### src/rtl/ps2_pkg.sv
// Shared definitions for the PS/2 player decoder.
// Holds the prefix bytes, frame FSM states, control bit indices and the 20-entry key map.
package ps2_pkg;

    localparam logic [7:0] PREFIX_E0 = 8'hE0;
    localparam logic [7:0] PREFIX_F0 = 8'hF0;
    localparam logic [7:0] PREFIX_E1 = 8'hE1;

    localparam int NUM_CTRL_BITS = 5;
    localparam int BIT_UP        = 0;
    localparam int BIT_DOWN      = 1;
    localparam int BIT_LEFT      = 2;
    localparam int BIT_RIGHT     = 3;
    localparam int BIT_FIRE      = 4;

    typedef enum logic [1:0] {
        ST_IDLE,
        ST_DATA,
        ST_PARITY,
        ST_STOP
    } frame_state_e;

    typedef struct packed {
        logic       ext;
        logic [7:0] code;
        logic [1:0] player;
        logic [2:0] bit_idx;
    } key_map_t;

    // Table position is player*NUM_CTRL_BITS + bit; ext must match exactly.
    function automatic key_map_t key_map_entry(input int idx);
        key_map_t e;
        e.player  = 2'(idx / NUM_CTRL_BITS);
        e.bit_idx = 3'(idx % NUM_CTRL_BITS);
        case (idx)
            0:       {e.ext, e.code} = {1'b0, 8'h1D};
            1:       {e.ext, e.code} = {1'b0, 8'h1B};
            2:       {e.ext, e.code} = {1'b0, 8'h1C};
            3:       {e.ext, e.code} = {1'b0, 8'h23};
            4:       {e.ext, e.code} = {1'b0, 8'h2B};
            5:       {e.ext, e.code} = {1'b1, 8'h75};
            6:       {e.ext, e.code} = {1'b1, 8'h72};
            7:       {e.ext, e.code} = {1'b1, 8'h6B};
            8:       {e.ext, e.code} = {1'b1, 8'h74};
            9:       {e.ext, e.code} = {1'b0, 8'h5A};
            10:      {e.ext, e.code} = {1'b0, 8'h43};
            11:      {e.ext, e.code} = {1'b0, 8'h42};
            12:      {e.ext, e.code} = {1'b0, 8'h3B};
            13:      {e.ext, e.code} = {1'b0, 8'h4B};
            14:      {e.ext, e.code} = {1'b0, 8'h33};
            15:      {e.ext, e.code} = {1'b0, 8'h75};
            16:      {e.ext, e.code} = {1'b0, 8'h72};
            17:      {e.ext, e.code} = {1'b0, 8'h6B};
            18:      {e.ext, e.code} = {1'b0, 8'h74};
            19:      {e.ext, e.code} = {1'b0, 8'h70};
            default: {e.ext, e.code} = {1'b1, 8'h00};
        endcase
        return e;
    endfunction

endpackage

### src/rtl/ps2_rx_frame.sv
// PS/2 receive front end: synchronisers, clock glitch filter, falling-edge strobe,
// 11-bit frame FSM and inter-bit timeout. Emits one byte_valid or frame_err per frame.
module ps2_rx_frame
    import ps2_pkg::*;
#(
    parameter int SYNC_STAGES = 2,
    parameter int FILTER_LEN  = 8,
    parameter int TIMEOUT_CYC = 100000
) (
    input  logic       clk_i,
    input  logic       reset_i,
    input  logic       ps2_clk_i,
    input  logic       ps2_data_i,
    output logic       byte_valid_o,
    output logic [7:0] byte_o,
    output logic       frame_err_o
);

    localparam int FILT_W = $clog2(FILTER_LEN + 1);
    localparam int TO_W   = $clog2(TIMEOUT_CYC + 1);

    logic [SYNC_STAGES-1:0] clk_sync_q;
    logic [SYNC_STAGES-1:0] data_sync_q;
    logic [FILT_W-1:0]      filt_cnt_q;
    logic                   filt_q;
    logic                   clk_s;
    logic                   data_s;
    logic                   fe;

    frame_state_e state_q, state_d;
    logic [2:0]      bit_cnt_q, bit_cnt_d;
    logic [7:0]      shift_q, shift_d;
    logic            par_ok_q, par_ok_d;
    logic [TO_W-1:0] to_cnt_q, to_cnt_d;

    assign clk_s  = clk_sync_q[SYNC_STAGES-1];
    assign data_s = data_sync_q[SYNC_STAGES-1];

    // Lines idle high, so the conditioning path resets high to avoid a false edge.
    always_ff @(posedge clk_i) begin
        if (reset_i) begin
            clk_sync_q  <= '1;
            data_sync_q <= '1;
            filt_q      <= 1'b1;
            filt_cnt_q  <= '0;
        end else begin
            // NOTE: non-blocking assignments make every stage sample the previous
            // stage's old value, which is what turns this into a real shift chain.
            clk_sync_q  <= {clk_sync_q[SYNC_STAGES-2:0], ps2_clk_i};
            data_sync_q <= {data_sync_q[SYNC_STAGES-2:0], ps2_data_i};
            if (clk_s == filt_q) begin
                filt_cnt_q <= '0;
            end else if (filt_cnt_q == FILT_W'(FILTER_LEN - 1)) begin
                filt_q     <= clk_s;
                filt_cnt_q <= '0;
            end else begin
                filt_cnt_q <= filt_cnt_q + FILT_W'(1);
            end
        end
    end

    // Strobe on the cycle the filtered clock is about to fall.
    assign fe = filt_q && !clk_s && (filt_cnt_q == FILT_W'(FILTER_LEN - 1));

    always_ff @(posedge clk_i) begin
        if (reset_i) begin
            state_q   <= ST_IDLE;
            bit_cnt_q <= '0;
            shift_q   <= '0;
            par_ok_q  <= 1'b0;
            to_cnt_q  <= '0;
        end else begin
            state_q   <= state_d;
            bit_cnt_q <= bit_cnt_d;
            shift_q   <= shift_d;
            par_ok_q  <= par_ok_d;
            to_cnt_q  <= to_cnt_d;
        end
    end

    always_comb begin
        // NOTE: every output of this block gets a default first so no path
        // leaves a variable unassigned and infers a latch.
        state_d      = state_q;
        bit_cnt_d    = bit_cnt_q;
        shift_d      = shift_q;
        par_ok_d     = par_ok_q;
        to_cnt_d     = (state_q == ST_IDLE) ? '0 : to_cnt_q + TO_W'(1);
        byte_valid_o = 1'b0;
        frame_err_o  = 1'b0;

        if (fe) begin
            to_cnt_d = '0;
            case (state_q)
                ST_IDLE: begin
                    if (!data_s) begin
                        state_d   = ST_DATA;
                        bit_cnt_d = '0;
                    end else begin
                        frame_err_o = 1'b1;
                    end
                end
                ST_DATA: begin
                    shift_d   = {data_s, shift_q[7:1]};
                    bit_cnt_d = bit_cnt_q + 3'd1;
                    if (bit_cnt_q == 3'd7) state_d = ST_PARITY;
                end
                ST_PARITY: begin
                    par_ok_d = ^{shift_q, data_s};
                    state_d  = ST_STOP;
                end
                ST_STOP: begin
                    if (data_s && par_ok_q) byte_valid_o = 1'b1;
                    else                    frame_err_o  = 1'b1;
                    state_d = ST_IDLE;
                end
                default: state_d = ST_IDLE;
            endcase
        end else if (state_q != ST_IDLE && to_cnt_q == TO_W'(TIMEOUT_CYC - 1)) begin
            state_d     = ST_IDLE;
            to_cnt_d    = '0;
            frame_err_o = 1'b1;
        end
    end

    assign byte_o = shift_q;

endmodule

### src/rtl/ps2_player_decoder.sv
// PS/2 set-2 keyboard to multi-player control decoder: prefix tracking, key-map
// compare and the held-key ctrl register, all updated one cycle after the stop bit.
module ps2_player_decoder
    import ps2_pkg::*;
#(
    parameter int NUM_PLAYERS = 2,
    parameter int CTRL_W      = 5,
    parameter int SYNC_STAGES = 2,
    parameter int FILTER_LEN  = 8,
    parameter int TIMEOUT_CYC = 100000
) (
    input  logic                          board_clk,
    input  logic                          reset,
    input  logic                          ps2_clk,
    input  logic                          ps2_data,
    output logic [NUM_PLAYERS*CTRL_W-1:0] ctrl,
    output logic                          key_valid,
    output logic [7:0]                    scan_code,
    output logic                          scan_ext,
    output logic                          scan_break,
    output logic                          frame_err
);

    localparam int CW = NUM_PLAYERS * CTRL_W;

    logic       rx_valid;
    logic [7:0] rx_byte;
    logic       rx_err;
    logic       code_done;
    logic [CW-1:0] hit;

    logic [CW-1:0] ctrl_q, ctrl_d;
    logic          key_valid_q, key_valid_d;
    logic [7:0]    scan_code_q, scan_code_d;
    logic          scan_ext_q, scan_ext_d;
    logic          scan_break_q, scan_break_d;
    logic          frame_err_q, frame_err_d;
    logic          ext_pend_q, ext_pend_d;
    logic          brk_pend_q, brk_pend_d;

    ps2_rx_frame #(
        .SYNC_STAGES (SYNC_STAGES),
        .FILTER_LEN  (FILTER_LEN),
        .TIMEOUT_CYC (TIMEOUT_CYC)
    ) u_rx (
        .clk_i        (board_clk),
        .reset_i      (reset),
        .ps2_clk_i    (ps2_clk),
        .ps2_data_i   (ps2_data),
        .byte_valid_o (rx_valid),
        .byte_o       (rx_byte),
        .frame_err_o  (rx_err)
    );

    assign code_done = rx_valid && rx_byte != PREFIX_E0 && rx_byte != PREFIX_F0
                       && rx_byte != PREFIX_E1;

    // Only players below NUM_PLAYERS get compare logic, so higher players' keys never hit.
    for (genvar p = 0; p < NUM_PLAYERS; p++) begin : g_player
        for (genvar b = 0; b < CTRL_W; b++) begin : g_bit
            localparam key_map_t ENTRY = key_map_entry(p * CTRL_W + b);
            localparam int       IDX   = int'(ENTRY.player) * CTRL_W + int'(ENTRY.bit_idx);
            assign hit[IDX] = code_done && (ext_pend_q == ENTRY.ext) && (rx_byte == ENTRY.code);
        end
    end

    always_comb begin
        ctrl_d       = brk_pend_q ? (ctrl_q & ~hit) : (ctrl_q | hit);
        key_valid_d  = 1'b0;
        scan_code_d  = scan_code_q;
        scan_ext_d   = scan_ext_q;
        scan_break_d = scan_break_q;
        frame_err_d  = rx_err;
        ext_pend_d   = ext_pend_q;
        brk_pend_d   = brk_pend_q;

        if (rx_err) begin
            ext_pend_d = 1'b0;
            brk_pend_d = 1'b0;
        end else if (rx_valid) begin
            if (rx_byte == PREFIX_E0) begin
                ext_pend_d = 1'b1;
            end else if (rx_byte == PREFIX_F0) begin
                brk_pend_d = 1'b1;
            end else if (rx_byte != PREFIX_E1) begin
                key_valid_d  = 1'b1;
                scan_code_d  = rx_byte;
                scan_ext_d   = ext_pend_q;
                scan_break_d = brk_pend_q;
                ext_pend_d   = 1'b0;
                brk_pend_d   = 1'b0;
            end
        end
    end

    always_ff @(posedge board_clk) begin
        if (reset) begin
            ctrl_q       <= '0;
            key_valid_q  <= 1'b0;
            scan_code_q  <= '0;
            scan_ext_q   <= 1'b0;
            scan_break_q <= 1'b0;
            frame_err_q  <= 1'b0;
            ext_pend_q   <= 1'b0;
            brk_pend_q   <= 1'b0;
        end else begin
            ctrl_q       <= ctrl_d;
            key_valid_q  <= key_valid_d;
            scan_code_q  <= scan_code_d;
            scan_ext_q   <= scan_ext_d;
            scan_break_q <= scan_break_d;
            frame_err_q  <= frame_err_d;
            ext_pend_q   <= ext_pend_d;
            brk_pend_q   <= brk_pend_d;
        end
    end

    assign ctrl       = ctrl_q;
    assign key_valid  = key_valid_q;
    assign scan_code  = scan_code_q;
    assign scan_ext   = scan_ext_q;
    assign scan_break = scan_break_q;
    assign frame_err  = frame_err_q;

endmodule

### config.mk
export PLATFORM = asap7
export DESIGN_NAME = ps2_player_decoder
export DESIGN_NICKNAME = d
export VERILOG_FILES = /design/src/rtl/ps2_pkg.sv /design/src/rtl/ps2_rx_frame.sv /design/src/rtl/ps2_player_decoder.sv
export SDC_FILE = /design/constraint.sdc
export NUM_CORES = 1
export LEC_CHECK = 0
export ABC_AREA = 1
export BUFFER_PORTS_ARGS = -buffer_cell BUFx2_ASAP7_75t_R
export CORE_MARGIN = 1.5
export CORE_UTILIZATION = 50
export CORNER = TC
export DETAILED_ROUTE_END_ITERATION = 8
export PLACE_DENSITY_LB_ADDON = 0.08
export REMOVE_ABC_BUFFERS = 1
export SLEW_MARGIN = 15
export SYNTH_ARGS = -nofsm -noshare
export SYNTH_HDL_FRONTEND = slang
export SYNTH_HIERARCHICAL = 1
export SYNTH_MINIMUM_KEEP_SIZE = 0
export SYNTH_SLANG_ARGS = --single-unit
### constraint.sdc
# times in ps, capacitances in fF
create_clock -name board_clk -period 540 [get_ports board_clk]
set_input_delay 0 -clock board_clk [delete_from_list [all_inputs] [get_ports board_clk]]
set_output_delay 0 -clock board_clk [all_outputs]
set_load 10 [all_outputs]
==> metrics.txt, run 1 <==
row cnt 38; commonest non-fill, non-tap cell in the layout INVx1; worst hold slack 9.50 ps; routed wire length 775 µm; Yosys reg bits 64; gpl congestion 0.503; total track usage 0.0572; CTS tree done; Peak Freq 2690 MHz; clock transition at the registers of the reported paths 37 ps; IO Pins 26; die area 180 µm²; number of global-route vias before repair 3159; DRT iter0 DRCs 57; core region area 107 µm²; Post-DP Area 57.5 µm²; M2 Routed Length 362 µm; Area growth, synth to finish 9.96%; hold wc startpoint reset; Startpoint Class flop; ant diodes 0; Final Hold Viols 0; Max clock buf depth 2; # setup viols final 0; YS warnings 33; WL/cell 1.40 µm; grt ovf 0; hpwl dp 599 µm; Worst Path Max Fanout 12; port bufs 25; Synth Cell Area 54.4 µm²; CTS root buffer BUFx2; Setup Skew 5.98 ps; Pre-antenna DRT Iters 3; Starting Density 0.509; Die Width 13.4 µm; Max-Cap Viols 0; final worst path period share 0.688; worst min-delay path class in -> reg; Vias 3265; Die H 13.4 µm; Worst setup EP type flop; global-route wire length before repair 1360 µm; WS Path Type reg -> reg; latest clock arrival within the worst-skew pair 65 ps; Final min period 372 ps; TNS Setup 0 ps; final cell count without fillers 553; Design Power 246 µW; Vias/cell 5.90; # nets final 476; largest net degree at the start of global routing 37; Slew Limit Fails 0; Critical Path RT 594 ps; ANT nets after route 0; CP Data Arrival Time 426 ps; htree depth 3; Slew HR 0.498; Inserted Clock Buffers 9; mean area per synthesized cell 0.125 µm²; reg2reg start u_rx/to_cnt_q[0]; Leakage 53.9 nW; RSZ-0062 raised after global routing false; Design Area, Final 59.9 µm²; wire length on M4 45 µm; cells after synthesis 435; post-CTS sizing 0; status finished, final reports clean; # clock sinks 64; register area share after synthesis 0.343; DRC errors left 0; Power Density 4110 nW/µm²; worst slew pin tran 161 ps; dpl cells 527; Distinct cells, synth 31; share of cells above drive strength 1 0.285; fillcell total 586; WL M3 346 µm; Worst Setup SP u_rx/to_cnt_q[0]; leading cell types in the layout, fill and taps excluded INVx1, DFFHQNx1, NAND2x1; Worst VDD drop 1.81 mV
through the flow:
| step | utilization | setup slack [ps] |
|---|---|---|
| after CTS | 0.559 | 167 |
| final | 0.560 | 168 |
| after detailed placement | 0.538 | 170 |
| after global routing | 0.560 | 152 |
| after global placement | 0.538 | 175 |
| after floorplan | - | 198 |
cells in the mapped netlist:
cell | number | area [µm²]
INVx1 | 80 | 3.50
DFFHQNx1 | 64 | 18.7
NAND2x1 | 51 | 4.46
AOI21x1 | 35 | 4.08
NOR2x1 | 33 | 2.89
AND3x1 | 23 | 2.01
AND2x2 | 18 | 1.57
OAI21x1 | 18 | 2.10
NAND3x1 | 16 | 2.57
OA21x2 | 16 | 1.63
NOR2x2 | 15 | 2.19
XOR2x2 | 14 | 2.25
AO21x1 | 7 | 0.612
NAND2x2 | 7 | 1.02
BUFx2 | 6 | 0.437
OR3x1 | 4 | 0.350
AND4x1 | 3 | 0.306
NOR3x1 | 3 | 0.481
NOR3x2 | 3 | 0.875
OR4x1 | 3 | 0.306
XNOR2x2 | 3 | 0.481
BUFx6f | 2 | 0.292
INVx3 | 2 | 0.146
OR2x2 | 2 | 0.175
AND5x1 | 1 | 0.117
BUFx12f | 1 | 0.262
BUFx3 | 1 | 0.0875
INVx2 | 1 | 0.0583
NAND3x2 | 1 | 0.292
OA211x2 | 1 | 0.117
OR4x2 | 1 | 0.117
worst max-delay path, cell delays in order, from the launching register on:
cell	delay, ps
DFFHQNx1	78
OR4x2	62
NOR2x2	18
AOI21x1	28
AOI21x1	25
INVx1	25
NAND2x2	46
INVx3	33
NAND2x1	17
AND2x2	24
timing repair:
| item | 4_1_cts | 5_1_grt |
|---|---|---|
| hold endpoints to repair | 8 | 1 |
| hold buffers | 9 | 1 |
| setup buffers | 0 | 0 |
logic make-up (layout without fill, tap and decap cells):
logic type | after synthesis | after routing | synth area share
AOI/OAI and AO/OA | 77 | 77 | 0.157
DFF | 64 | 64 | 0.343
buffers and inverters | 93 | 135 | 0.0878
and+or+nand+nor | 184 | 184 | 0.362
xor gates and xnor gates | 17 | 17 | 0.0501
layer usage:
| layer | GRT usage | part of all wire |
|---|---|---|
| M6 | 0 | 0 |
| M3 | 0.103 | 0.45 |
| M2 | 0.136 | 0.47 |
| M4 | 0.0220 | 0.058 |
| M7 | 0 | 0 |
| M5 | 0.0203 | 0.026 |
where the power goes:
part           internal [mW]  leakage [nW]  total, mW  switching, mW
clock network         0.0431          1.98     0.0999         0.0568
registers              0.139          14.0      0.140       0.000420
logic                0.00284          37.9    0.00665        0.00377
worst paths after layout:
path | cells after the start | to | slack [ps]
max | 9 | scan_break | 168
min | 5 | u_rx/data_sync_q[1] | 10
max reg2reg | 9 | scan_break | 168
min reg2reg | 1 | u_rx/data_sync_q[1] | 45
cell type report:
class	count	area (µm²)	share of cell area
Clock buffer	11	1.21	0.0202
Clock inverter	5	0.437	0.00731
Tap cell	76	2.22	0.0370
Timing Repair Buffer	36	2.64	0.0441
Sequential cell	64	18.7	0.312
Multi-Input combinational cell	278	31.0	0.518
Inverter	83	3.70	0.0619
registers in the layout, indices dropped and copies added, names as in the netlist, 2 cells and up:
signal and cells:
u_rx/to_cnt_q 17, ctrl 10, scan_code 8, u_rx/byte_o 8
u_rx/filt_cnt_q 4, u_rx/bit_cnt_q 3, u_rx/clk_sync_q 2, u_rx/data_sync_q 2
u_rx/state_q 2
No activity file was read; power rests on OpenSTA's default activity.
==> run 2, diff against run 1 <==
==> constraint.sdc (replaced) <==
# times in ps, capacitances in fF
create_clock -name board_clk -period 310 [get_ports board_clk]
set_input_delay 0 -clock board_clk [delete_from_list [all_inputs] [get_ports board_clk]]
set_output_delay 0 -clock board_clk [all_outputs]
set_load 10 [all_outputs]
==> metrics.txt, run 2 (synthesis gave the netlist of run 1 again) <==
Vias/cell 5.76 (was 5.90); Design Power 406 µW (was 246 µW); port bufs 25 (unchanged); final worst path period share 0.988 (was 0.688); largest net degree at the start of global routing 37 (unchanged); max reg flops 17 (unchanged); Power Density 6450 nW/µm² (was 4110 nW/µm²); reg2reg start u_rx/filt_cnt_q[1] (was u_rx/to_cnt_q[0]); Leakage 61.0 nW (was 53.9 nW); WP buf/inv 1 (was 2); CTS tree done (unchanged); Area growth, synth to finish 15.6% (was 9.96%); CTS root buffer BUFx2 (unchanged); Top reg by flops u_rx/to_cnt_q (unchanged); Startpoint Class flop (unchanged); die area 180 µm² (unchanged); slowest cell delay on critical path 66 ps (was 78 ps); DRT iter0 DRCs 47 (was 57); leading cell types in the layout, fill and taps excluded INVx1, DFFHQNx1, NAND2x1 (unchanged); global-route wire length before repair 1420 µm (was 1360 µm); hpwl dp 636 µm (was 599 µm); Final Core Density 0.589 (was 0.560); status finished, final reports clean (unchanged); hold wc startpoint reset (unchanged); Worst Setup SP u_rx/filt_cnt_q[1] (was u_rx/to_cnt_q[0]); Hold Path Sink u_rx/data_sync_q[1] (unchanged); DRC errors left 0 (unchanged); Die Width 13.4 µm (unchanged); worst hold slack 12.5 ps (was 9.50 ps); htree depth 3 (unchanged); WS Path Type reg -> reg (unchanged); WL/cell 1.42 µm (was 1.40 µm); # clock sinks 64 (unchanged); Reg2Reg Depth 10 (was 9); worst min-delay path class in -> reg (unchanged); CP max-delay cell DFFHQNx1 (unchanged); gpl congestion 0.509 (was 0.503); Max clock buf depth 2 (unchanged); setup ws final 3.58 ps (was 168 ps); Worst setup EP type flop (unchanged); routed wire length 828 µm (was 775 µm); Die H 13.4 µm (unchanged); Max-Cap Viols 0 (unchanged); Setup Skew 6.59 ps (was 5.98 ps); Worst Path Max Fanout 9 (was 12); Final min period 306 ps (was 372 ps); total track usage 0.0596 (was 0.0572); commonest non-fill, non-tap cell in the layout INVx1 (unchanged); hold path cells 5 (unchanged); core region area 107 µm² (unchanged); ANT nets after route 0 (unchanged); IO Pins 26 (unchanged); Critical Path RT 360 ps (was 594 ps); pre-CTS WS -7.12 ps (was 170 ps); reg-to-reg endpoint scan_break (unchanged); number of global-route vias before repair 3267 (was 3159); ant diodes 0 (unchanged); # setup viols final 0 (unchanged); worst slew pin tran 162 ps (was 161 ps); latest clock arrival within the worst-skew pair 64 ps (was 65 ps); worst-path cell chain NOR2x2 -> NAND3x2 -> NOR2x2 -> AND5x2 -> OAI21x1 -> NOR2x2 -> NAND2x2 -> INVx4 -> NAND2x1 -> AND2x2 (was OR4x2 -> NOR2x2 -> AOI21x1 -> AOI21x1 -> INVx1 -> NAND2x2 -> INVx3 -> NAND2x1 -> AND2x2); CP Data Arrival Time 357 ps (was 426 ps); Inserted Clock Buffers 9 (unchanged); grt ovf 0 (unchanged); clock transition at the registers of the reported paths 31 ps (was 37 ps); Peak Freq 3260 MHz (was 2690 MHz); Slew Limit Fails 0 (unchanged); # nets final 509 (was 476); Worst VDD drop 3.25 mV (was 1.81 mV); reg2reg setup slack 4 ps (was 168 ps); Slew HR 0.494 (was 0.498); Vias 3367 (was 3265); Pre-antenna DRT Iters 3 (unchanged); row cnt 38 (unchanged); share of cells above drive strength 1 0.340 (was 0.285); critical path's top delay family simple AND/OR/NAND/NOR gates (unchanged); TNS Setup 0 ps (unchanged); Starting Density 0.509 (unchanged); Final Hold Viols 0 (unchanged); crit-path most repeated cell NOR2x2 (was AOI21x1); RSZ-0062 raised after global routing true (was false); fillcell total 631 (was 586)
==> run 2: how the worst max path moves through the flow <==
| stage | to | slack (ps) | depth (start not counted) |
|---|---|---|---|
| 2_1_floorplan | scan_break | -32 | 9 |
| 3_3_place_gp | scan_code[5] | 0.3 | 10 |
| 3_5_place_dp | scan_code[6] | -7 | 10 |
| 4_1_cts | ctrl[5] | 1 | 9 |
| 5_1_grt | scan_break | -8 | 10 |
| 6_report | scan_break | 4 | 10 |
==> run 2: power by group <==
part,leakage (nW),internal (mW),switching (mW),total (mW)
logic,45.5,0.00509,0.00671,0.0118
clock network,1.52,0.0647,0.0861,0.151
registers,14.0,0.243,0.000698,0.244
==> run 2: cell type report <==
type / count / area [µm²] / share of cell area
clock buffer: 13 / 1.21 / 0.0192
clock inverter: 2 / 0.146 / 0.00232
inverter: 83 / 3.76 / 0.0598
multi-input combinational: 278 / 31.3 / 0.497
sequential: 64 / 18.7 / 0.297
tap: 76 / 2.22 / 0.0352
timing repair buffer: 69 / 5.64 / 0.0896
==> run 2: metrics by stage <==
stage	std cells	area (µm²)
after global routing	585	62.9
after detailed placement	551	59.6
after floorplan	425	53.4
final	585	62.9
after CTS	576	62.1
after global placement	551	59.6
==> run 2: timing repair <==
action	in CTS	in global routing
hold buffers	8	2
endpoints found under the setup margin	16	21
hold endpoints to repair	8	2
setup buffers	2	6
pin swaps	1	5
resized for setup	5	4
gates cloned	0	1
==> run 2: metal layers <==
metal / part of all wire / vias to the layer above / wire (µm) / global-route usage
M3: 0.46 / 73 / 378 / 0.110
M2: 0.47 / 1773 / 389 / 0.142
M6: 0 / 0 / 0 / 0
M5: 0.027 / 0 / 22 / 0.0194
M4: 0.046 / 26 / 38 / 0.0204
M1: - / 1495 / - / -
M7: 0 / - / 0 / 0
==> run 2: worst reg2reg max path: stages (launching register included) <==
cell and delay, ps:
DFFHQNx1 66, NOR2x2 22, NAND3x2 28, NOR2x2 16
AND5x2 29, OAI21x1 19, NOR2x2 25, NAND2x2 27
INVx4 22, NAND2x1 15, AND2x2 24
==> run 3, diff against run 2 <==
--- a/config.mk
+++ b/config.mk
@@ -7,8 +7,7 @@
 export LEC_CHECK = 0
 export ABC_AREA = 1
 export BUFFER_PORTS_ARGS = -buffer_cell BUFx2_ASAP7_75t_R
-export CORE_MARGIN = 1.5
-export CORE_UTILIZATION = 50
+export CORE_UTILIZATION = 55
 export CORNER = TC
 export DETAILED_ROUTE_END_ITERATION = 8
 export PLACE_DENSITY_LB_ADDON = 0.08
==> metrics.txt, run 3 (synthesis gave the netlist of run 1 again) <==
NetSw 95.1 µW (was 93.5 µW); dpl cells 548 (was 551); routed wire length 823 µm (was 828 µm); core region area 96.1 µm² (was 107 µm²); DRC errors left 0 (unchanged); hold wc startpoint ps2_clk (was reset); Int Pwr 308 µW (was 313 µW); CP Data Arrival Time 350 ps (was 357 ps); htree depth 3 (unchanged); Pre-antenna DRT Iters 3 (unchanged); max reg flops 17 (unchanged); worst-path cell chain NOR2x2 -> NAND3x2 -> NOR2x2 -> AND5x2 -> OAI21x1 -> NOR2x2 -> NAND2x2 -> BUFx6f -> NAND2x1 -> AOI21x1 (was NOR2x2 -> NAND3x2 -> NOR2x2 -> AND5x2 -> OAI21x1 -> NOR2x2 -> NAND2x2 -> INVx4 -> NAND2x1 -> AND2x2); hpwl dp 620 µm (was 636 µm); Slew Limit Fails 0 (unchanged); ANT nets after route 0 (unchanged); WS Path Type reg -> reg (unchanged); total track usage 0.0774 (was 0.0596); worst min-delay path class in -> reg (unchanged); setup ws final 5.90 ps (was 3.58 ps); final worst path period share 0.981 (was 0.988); CTS tree done (unchanged); global-route wire length before repair 1410 µm (was 1420 µm); # nets final 511 (was 509); Die Width 11.9 µm (was 13.4 µm); crit-path most repeated cell NOR2x2 (unchanged); commonest non-fill, non-tap cell in the layout INVx1 (unchanged); leading cell types in the layout, fill and taps excluded INVx1, DFFHQNx1, NAND2x1 (unchanged); Design Power 403 µW (was 406 µW); DRT iter0 DRCs 70 (was 47); Leakage 62.2 nW (was 61.0 nW); Power Density 6370 nW/µm² (was 6450 nW/µm²); Vias/cell 5.92 (was 5.76); slowest cell delay on critical path 67 ps (was 66 ps); Final Hold Viols 0 (unchanged); largest net degree at the start of global routing 37 (unchanged); Max clock buf depth 2 (unchanged); row cnt 36 (was 38); clock transition at the registers of the reported paths 32 ps (was 31 ps); reg2reg start u_rx/filt_cnt_q[1] (unchanged); Peak Freq 3290 MHz (was 3260 MHz); # setup viols final 0 (unchanged); Slew HR 0.485 (was 0.494); Sequential Power Share 0.605 (was 0.600); Comb power frac 0.029 (about the same); worst slew pin tran 165 ps (was 162 ps); port bufs 25 (unchanged); final cell count without fillers 583 (was 585); grt ovf 0 (unchanged); Max-Cap Viols 0 (unchanged); Final min period 304 ps (was 306 ps); IO Pins 26 (unchanged); Starting Density 0.567 (was 0.509); Worst Setup SP u_rx/filt_cnt_q[1] (unchanged); Worst Path Max Fanout 6 (was 9); status finished, final reports clean (unchanged); # clock sinks 64 (unchanged); Clk pwr share 0.366 (was 0.371); pre-CTS WS -0.539 ps (was -7.12 ps); Worst VDD drop 2.81 mV (was 3.25 mV); Area growth, synth to finish 16.2% (was 15.6%); Worst setup EP type flop (unchanged); number of global-route vias before repair 3272 (was 3267); WP buf/inv 1 (unchanged); RSZ-0062 raised after global routing true (unchanged); ant diodes 0 (unchanged); share of cells above drive strength 1 0.352 (was 0.340); Vias 3454 (was 3367); CP max-delay cell DFFHQNx1 (unchanged); critical path's top delay family simple AND/OR/NAND/NOR gates (unchanged); gpl congestion 0.547 (was 0.509); Startpoint Class flop (unchanged); switching share of total power 0.236 (was 0.230); Inserted Clock Buffers 9 (unchanged); WL/cell 1.41 µm (was 1.42 µm); Top reg by flops u_rx/to_cnt_q (unchanged); Setup Skew 6.39 ps (was 6.59 ps); Critical Path RT 356 ps (was 360 ps); Die H 11.9 µm (was 13.4 µm); die area 143 µm² (was 180 µm²); CTS root buffer BUFx2 (unchanged); latest clock arrival within the worst-skew pair 64 ps (about the same)
[run 3: final cells by class]
type                    count  area [µm²]
inverters                  83        3.79
repair inverters            1      0.0729
multi-input cells         278        31.5
flip-flops and latches     64        18.7
clock inverters             2       0.146
repair buffers             70        5.86
well taps                  72        2.10
fillers                   574        32.8
clock buffers              13        1.17
[run 3: per-layer routing]
metal  share of wire  track usage  up-vias  routed length, µm
M1                 -            -     1498                  -
M2              0.46        0.188     1837                377
M3              0.46        0.142       95                378
M4             0.056       0.0259       24                 46
M5             0.024       0.0265        0                 20
M6                 0            0        0                  0
M7                 0            0        -                  0
[run 3: power by group through the flow]
| stage | Combinational, mW | Sequential (mW) | Clock [mW] |
|---|---|---|---|
| 6_report | 0.0116 | 0.244 | 0.148 |
| 5_1_grt | 0.0124 | 0.243 | 0.158 |
| 4_1_cts | 0.0114 | 0.244 | 0.150 |
| 3_5_place_dp | 0.00950 | 0.255 | 0 |
| 3_3_place_gp | 0.00948 | 0.255 | 0 |
| 2_1_floorplan | 0.00453 | 0.254 | 0 |
[run 3: path summary, 6_finish.rpt]
kind / to / slack, ps / cells past startpoint
worst min register to register: u_rx/data_sync_q[1] / 45 / 1
worst max-delay path: scan_code[3] / 6 / 10
worst min-delay path: u_rx/clk_sync_q[0] / 6 / 5
worst max register to register: scan_code[3] / 6 / 10
[run 3: repair_timing]
action	in CTS	in global routing
resized for setup	1	18
endpoints found under the hold margin	8	1
setup buffers	2	7
pin swaps	0	6
gates cloned	0	2
hold buffers	8	1
setup endpoints to repair	14	20
[run 3: metrics by stage]
| stage | hold WS [ps] | utilization | TNS [ps] | area (µm²) |
|---|---|---|---|---|
| 4_1_cts | 2.00 | 0.643 | 0 | 61.7 |
| 2_1_floorplan | -5.29 | - | -177 | 53.4 |
| 3_5_place_dp | 26.8 | 0.621 | -0.539 | 59.6 |
| 6_report | 6.28 | 0.659 | 0 | 63.3 |
| 3_3_place_gp | 26.4 | 0.621 | 0 | 59.6 |
| 5_1_grt | 1.26 | 0.659 | -47.3 | 63.3 |
[run 3: worst min-delay path, delay by kind of cell]
family / cells / cell delay (ps)
and+or+nand+nor: 1 / 21
buffers and inverters: 4 / 66
